$ cat src/rtl/regfile_fwd_pkg.sv
// Shared constants and types for the forwarding register file.
// Defaults for widths, the hard-wired zero index and asserted enable levels.
package regfile_fwd_pkg;

    localparam int   DATA_W_DEF = 32;
    localparam int   ADDR_W_DEF = 5;
    localparam int   REG_ZERO   = 0;
    localparam logic RE_ON      = 1'b1;
    localparam logic WE_ON      = 1'b1;

    typedef enum logic [1:0] {
        SRC_ZERO = 2'd0,
        SRC_EX   = 2'd1,
        SRC_WB   = 2'd2,
        SRC_ARR  = 2'd3
    } rd_src_e;

endpackage

$ cat src/rtl/regfile_read_mux.sv
// One read port: picks zero, EX forward, WB write-through or array data.
// Purely combinational, zero latency, never stalls.
module regfile_read_mux
    import regfile_fwd_pkg::*;
#(
    parameter int DATA_W = DATA_W_DEF,
    parameter int ADDR_W = ADDR_W_DEF,
    parameter bit FWD_EX = 1'b1
) (
    input  logic              rst,
    input  logic              re_i,
    input  logic [ADDR_W-1:0] raddr_i,
    input  logic [DATA_W-1:0] arr_dat_i,
    input  logic              ex_we_i,
    input  logic [ADDR_W-1:0] ex_waddr_i,
    input  logic [DATA_W-1:0] ex_wdata_i,
    input  logic              we_i,
    input  logic [ADDR_W-1:0] waddr_i,
    input  logic [DATA_W-1:0] wdata_i,
    output logic [DATA_W-1:0] rdata_o
);

    rd_src_e src;

    // EX is the younger instruction, so it outranks a same-cycle WB hit.
    always_comb begin
        src = SRC_ARR;
        if (!rst || re_i != RE_ON || raddr_i == ADDR_W'(REG_ZERO)) begin
            src = SRC_ZERO;
        end else if (FWD_EX && ex_we_i == WE_ON && ex_waddr_i == raddr_i) begin
            src = SRC_EX;
        end else if (we_i == WE_ON && waddr_i == raddr_i) begin
            src = SRC_WB;
        end
    end

    always_comb begin
        rdata_o = '0;
        case (src)
            SRC_EX:  rdata_o = ex_wdata_i;
            SRC_WB:  rdata_o = wdata_i;
            SRC_ARR: rdata_o = arr_dat_i;
            default: rdata_o = '0;
        endcase
    end

endmodule

$ cat src/rtl/regfile_fwd.sv
// 32x32 register file with EX forwarding and WB write-through on two read ports.
// Reads are combinational (zero latency); writes land on the clock edge; no backpressure.
module regfile_fwd
    import regfile_fwd_pkg::*;
#(
    parameter int DATA_W = DATA_W_DEF,
    parameter int ADDR_W = ADDR_W_DEF,
    parameter bit FWD_EX = 1'b1
) (
    input  logic              clk,
    input  logic              rst,
    input  logic              we_i,
    input  logic [ADDR_W-1:0] waddr_i,
    input  logic [DATA_W-1:0] wdata_i,
    input  logic              ex_we_i,
    input  logic [ADDR_W-1:0] ex_waddr_i,
    input  logic [DATA_W-1:0] ex_wdata_i,
    input  logic              re1_i,
    input  logic [ADDR_W-1:0] raddr1_i,
    output logic [DATA_W-1:0] rdata1_o,
    input  logic              re2_i,
    input  logic [ADDR_W-1:0] raddr2_i,
    output logic [DATA_W-1:0] rdata2_o
);

    localparam int DEPTH = 2 ** ADDR_W;

    logic [DATA_W-1:0] mem_q [DEPTH];
    logic [DATA_W-1:0] mem_d [DEPTH];

    // Only the WB port updates state; EX is forwarding-only.
    always_comb begin
        mem_d = mem_q;
        if (we_i == WE_ON && waddr_i != ADDR_W'(REG_ZERO)) begin
            mem_d[waddr_i] = wdata_i;
        end
    end

    always_ff @(posedge clk or negedge rst) begin
        if (!rst) begin
            for (int i = 0; i < DEPTH; i++) begin
                mem_q[i] <= '0;
            end
        end else begin
            mem_q <= mem_d;
        end
    end

    regfile_read_mux #(
        .DATA_W (DATA_W),
        .ADDR_W (ADDR_W),
        .FWD_EX (FWD_EX)
    ) u_rd1 (
        .rst        (rst),
        .re_i       (re1_i),
        .raddr_i    (raddr1_i),
        .arr_dat_i  (mem_q[raddr1_i]),
        .ex_we_i    (ex_we_i),
        .ex_waddr_i (ex_waddr_i),
        .ex_wdata_i (ex_wdata_i),
        .we_i       (we_i),
        .waddr_i    (waddr_i),
        .wdata_i    (wdata_i),
        .rdata_o    (rdata1_o)
    );

    regfile_read_mux #(
        .DATA_W (DATA_W),
        .ADDR_W (ADDR_W),
        .FWD_EX (FWD_EX)
    ) u_rd2 (
        .rst        (rst),
        .re_i       (re2_i),
        .raddr_i    (raddr2_i),
        .arr_dat_i  (mem_q[raddr2_i]),
        .ex_we_i    (ex_we_i),
        .ex_waddr_i (ex_waddr_i),
        .ex_wdata_i (ex_wdata_i),
        .we_i       (we_i),
        .waddr_i    (waddr_i),
        .wdata_i    (wdata_i),
        .rdata_o    (rdata2_o)
    );

endmodule

$ cat config.mk
export PLATFORM = ihp-sg13g2
export DESIGN_NAME = regfile_fwd
export DESIGN_NICKNAME = d
export VERILOG_FILES = /design/src/rtl/regfile_fwd_pkg.sv /design/src/rtl/regfile_read_mux.sv /design/src/rtl/regfile_fwd.sv
export SDC_FILE = /design/constraint.sdc
export NUM_CORES = 2
export LEC_CHECK = 0
export BUFFER_PORTS_ARGS = -buffer_cell sg13g2_buf_2
export CORE_ASPECT_RATIO = 0.75
export CORE_UTILIZATION = 28
export DETAILED_ROUTE_END_ITERATION = 16
export PLACE_DENSITY_LB_ADDON = 0.12
export SYNTH_ARGS = -nofsm -noshare
export SYNTH_HDL_FRONTEND = slang
export SYNTH_SLANG_ARGS = --single-unit
$ cat constraint.sdc
create_clock -name clk -period 1.6 [get_ports clk]
set_input_delay 0.16 -clock clk [delete_from_list [all_inputs] [get_ports clk]]
set_output_delay 0.16 -clock clk [all_outputs]
set_load 0.02 [all_outputs]
======== Word-level counts from Yosys, hierarchy flattened ========
Cells that the tools add are included.
storage, ports and cells
  register bits ........................... 1024
  output and inout bits ................... 64
cells by class
  $lt $le $gt $ge ......................... 4
  eq/ne operators ......................... 10
  multiplexer cells ....................... 17
  bitwise operators ....................... 5
  reduce and logical (&&, ||, !) cells .... 14
operators by type and width
  cell                                                      number
  bitwise mux 1024 bit                                      1
  binary-select mux 32 bit (select 5 bit)                   2
  case mux 32 bit (3 select lines)                          2
  demux 32 bit (select 5 bit)                               1
  2-to-1 mux 32 bit                                         5
  equality test 5 bit                                       4
  greater-or-equal comparator 6 bit, second input constant  3
  inverter 5 -> 6 bit                                       3
  logical NOT 5 bit                                         2
  equality test 2 bit, second input constant                4
  2-to-1 mux 2 bit                                          4
  logical AND 1 bit                                         6
  < comparator 6 x 1 -> 1 bit, second input constant        1
  nonzero test 5 bit                                        1
  equality test 2 x 1 -> 1 bit, second input constant       2
  logical OR 1 bit                                          4
  2-to-1 mux 1 bit                                          2
  inverter 1 bit                                            2
  logical NOT 1 bit                                         1

======== Longest topological paths before layout ========
  depth after elaboration ................. 7
  depth in mapped cells ................... 11

======== Cells and area by module ========
From an unflattened synthesis, not the netlist that was laid out.
unflattened totals
  cells, all modules ...................... 4004
  area total of the unflattened synthesis .. 104403.1 sq um
by module, submodules not included
  module            times used  cells each  area each (sq um)  seq. area each (sq um)
  regfile_fwd       1           3652        100683.6           48596.9
  regfile_read_mux  2           176         1859.8             0.0

======== Worst setup path before layout ========
Ideal clock, no wire load.
  kind .................................... input to output
  start point ............................. input raddr2_i[0]
  end point ............................... output rdata2_o[11]
  arrival ................................. 1233 ps
  data required time ...................... 1440 ps
  path slack .............................. 207 ps
  stages .................................. 10
  buffers on the path ..................... 4
  cells stage by stage .................... buf_8 -> xnor2_1 -> nand4_1 -> buf_8 -> or2_1 -> buf_4 -> nand3_1 -> buf_8 -> or4_1 -> o21ai_1
between the ends
  longest elaborated chain between the ends .. 7
ends and longest elaborated chain
  what                                                                        RTL line                RTL
  start: declaration                                                          regfile_fwd.sv:22       input logic [ADDR_W-1:0] raddr2_i,
  equality test 5 bit                                                         regfile_read_mux.sv:32  end else if (we_i == WE_ON && waddr_i == raddr_i) begin
  logical AND 1 bit                                                           regfile_read_mux.sv:32
  2-to-1 mux 1 bit                                                            regfile_read_mux.sv:32
  2-to-1 mux 2 bit                                                            regfile_read_mux.sv:30  end else if (FWD_EX && ex_we_i == WE_ON && ex_waddr_i == raddr_i) begin
  2-to-1 mux 2 bit                                                            regfile_read_mux.sv:28  if (!rst || re_i != RE_ON || raddr_i == ADDR_W'(REG_ZERO)) begin
  equality test 2 bit / equality test 2 x 1 -> 1 bit (equally long branches)  regfile_read_mux.sv:39  case (src)
  case mux 32 bit (3 select lines) (*)                                        regfile_read_mux.sv:39
  end: declaration                                                            regfile_fwd.sv:23       output logic [DATA_W-1:0] rdata2_o
Every way passes the cells marked *; elsewhere a longest branch is shown, timed or not. The select of a mux whose other input is x is not followed.

======== Final worst setup path ========
  start point ............................. input raddr2_i[3]
  end point ............................... output rdata2_o[18]
Same word-level chain as after synthesis.

==> metrics.txt <==
RSZ-0062 raised after global routing=true; CTS clk-pin slew, worst paths=30 ps; clk sinks=992; diode count=0; Via density=7.45; final worst slack=-521 ps; flop2flop setup slack=1050 ps; endpoints failing hold=0; Post-Route WL=357 mm; Placer Congestion=0.504; failing checks=max-fanout violations, negative setup slack; Fillers=21900; Fmax achieved=0.471 GHz; largest net degree at the start of global routing=17; Worst EP arrival=1960 ps; I/O pins=154; Final HPWL DP=279 mm; reg-to-reg startpoint=mem_q[770]; worst hold path endpoint=mem_q[899]; reg2reg path depth=4; Tap Count=0; Yosys reg bits=992; outcome=complete, but fails checks; antenna violations before repair=4; Cell Area, Placed=114000 µm²; Worst Hold Slack=110 ps; die area=407000 µm²; clock skew=0 ps; leading cell types in the layout, fill and taps excluded=mux2_1, dfrbpq_1, buf_1, mux4_1, buf_2; YS warnings=1; max-fanout violation count=1; First-pass DRT Iterations=5; H-tree depth=5; worst skew pair latency=430 ps; CP startpoint kind=input port; Design Area, Final=127000 µm²; area share of the largest cell type after synthesis=0.478; share of layout cells above drive strength 1=0.268; number of global-route vias before repair=44300; DRC viols=0; most flop-heavy register=mem_q; required time worst endpoint=1440 ps; crit path time final=2120 ps; WS Path Type=in2out; CTS tree=done; Mapped Nets=4259; actual transition at the worst max-transition pin=512 ps; number of setup violations in the final report=64; CP Capture Type=output port; reg-to-reg endpoint=mem_q[770]; largest area contributor in the netlist=dfrbpq_1; largest registers=mem_q: 992 flops; Starting Density=0.282; initial DRC count=2335; multi-input logic area=47100 µm²; Hold Path Cell Cnt=3; cells after synthesis=4169; critical path fanouts, max=4; commonest non-fill, non-tap cell in the layout=mux2_1; Chip Width=731 µm; gr usage total=0.111; Max Root-Sink Buffers=4; max FFs per register=992; CTS Root Cell=buf_16; P per Cell Area=619 nW/µm²; nets=5533; Avg WL per Cell=65.6 µm; FF/Latch Area=49100 µm²; total grt overflow=0; FP Rows=137; Placeable Area=360000 µm²; global-route wire length before repair=474 mm; vias=40600; min-delay worst type=in2reg; synth unique cells=34; Rel. slew slack=0.796; fin crit share=1.33; cts bufs inserted=173; Max Cap Viol=0; Leak Pwr=15700 nW; Syn Std Cell Area=102000 µm²; sequential share of the synthesized area=0.478; Slew Viols, Final=0; post-route ant nets=0; area delta synth->final=25.4%; syn avg cell area=24.4 µm²; min-delay src=wdata_i[3]; # port buffers=153; Max VDD drop=10500 µV; most area-consuming cells after synthesis=dfrbpq_1, mux2_1, mux4_1; pre-CTS setup slack=-796 ps; die height=557 µm
layout make-up:
cell class / instances / share of cell area
Multi-Input combinational cell: 2631 / 0.370
Clock buffer: 177 / 0.0630
Inverter: 21 / 0.000897
Timing Repair Buffer: 1624 / 0.181
Sequential cell: 992 / 0.385
synth_stat cells:
| master | n |
|---|---|
| nor3_2 | 1 |
| o21ai_1 | 215 |
| nand3b_1 | 13 |
| a21o_1 | 16 |
| nor2_1 | 205 |
| nand3_1 | 33 |
| or4_1 | 4 |
| xnor2_1 | 8 |
| buf_1 | 158 |
| or3_1 | 9 |
| nand4_1 | 22 |
| a221oi_1 | 89 |
| inv_1 | 21 |
| dfrbpq_1 | 992 |
| xor2_1 | 12 |
| and4_1 | 1 |
| buf_16 | 6 |
| a22oi_1 | 94 |
| nor2b_1 | 28 |
| nor2_2 | 3 |
| mux4_1 | 412 |
| nand2_1 | 128 |
| nor3_1 | 46 |
| buf_4 | 146 |
| and3_1 | 4 |
| nor4_2 | 6 |
| nor4_1 | 41 |
| a21oi_1 | 26 |
| or2_1 | 12 |
| mux2_1 | 1107 |
| nand2b_1 | 84 |
| and2_1 | 12 |
| buf_8 | 69 |
| buf_2 | 146 |
worst max-delay path, cell delays in order:
cell and delay (ps):
buf_4 90, buf_8 80, xor2_1 130, nor4_2 60, and3_1 100, buf_8 90
nor3_2 140, buf_8 110, buf_2 120, buf_1 180, nand4_1 310, buf_4 170
o21ai_1 70, buf_2 150
report_power, final:
group | total, mW | switching [mW] | internal [mW]
Sequential | 42.7 | 2.59 | 40.1
Combinational | 11.4 | 4.58 | 6.79
Clock | 24.8 | 8.69 | 16.1
what timing repair did:
item | 4_1_cts | 5_1_grt
endpoints found under the hold margin | 149 | 0
pin swaps | 124 | 93
setup buffers | 118 | 37
hold buffers | 29 | 0
resized for setup | 476 | 177
endpoints found under the setup margin | 64 | 64
worst max-delay path by stage:
stage | from | endpoint | slack, ps | cells after the start
6_report | raddr2_i[3] | rdata2_o[18] | -520 | 14
5_1_grt | mem_q[562] | rdata2_o[18] | -660 | 8
4_1_cts | mem_q[712] | rdata2_o[8] | -590 | 8
3_5_place_dp | raddr1_i[1] | rdata1_o[29] | -800 | 14
3_3_place_gp | raddr2_i[2] | rdata2_o[28] | -760 | 12
2_1_floorplan | raddr2_i[0] | rdata2_o[11] | 210 | 10
per-layer routing:
layer	track usage	wire (µm)	vias to the layer above
Metal1	-	-	19500
Metal2	0.220	158000	20400
Metal3	0.219	193000	682
Metal4	0.000751	4720	36
Metal5	0.000826	1180	-
cell families after synthesis:
| group | share of synthesized area |
|---|---|
| AO/OA/AOI/OAI | 0.0463 |
| XOR/XNOR | 0.00286 |
| buffers and inverters | 0.0650 |
| flip-flops | 0.478 |
| multiplexers | 0.352 |
| AND/OR/NAND/NOR | 0.0555 |
stage by stage:
stage	setup TNS [ps]	utilization	total power [mW]	instances
2_1_floorplan	0	-	48.7	4169
3_3_place_gp	-69740	0.316	53.3	5108
3_5_place_dp	-64800	0.316	53.2	5110
4_1_cts	-20220	0.351	78.5	5421
5_1_grt	-22260	0.354	81.0	5445
6_report	-16390	0.354	78.9	5445
No activity file was read; power rests on OpenSTA's default activity.
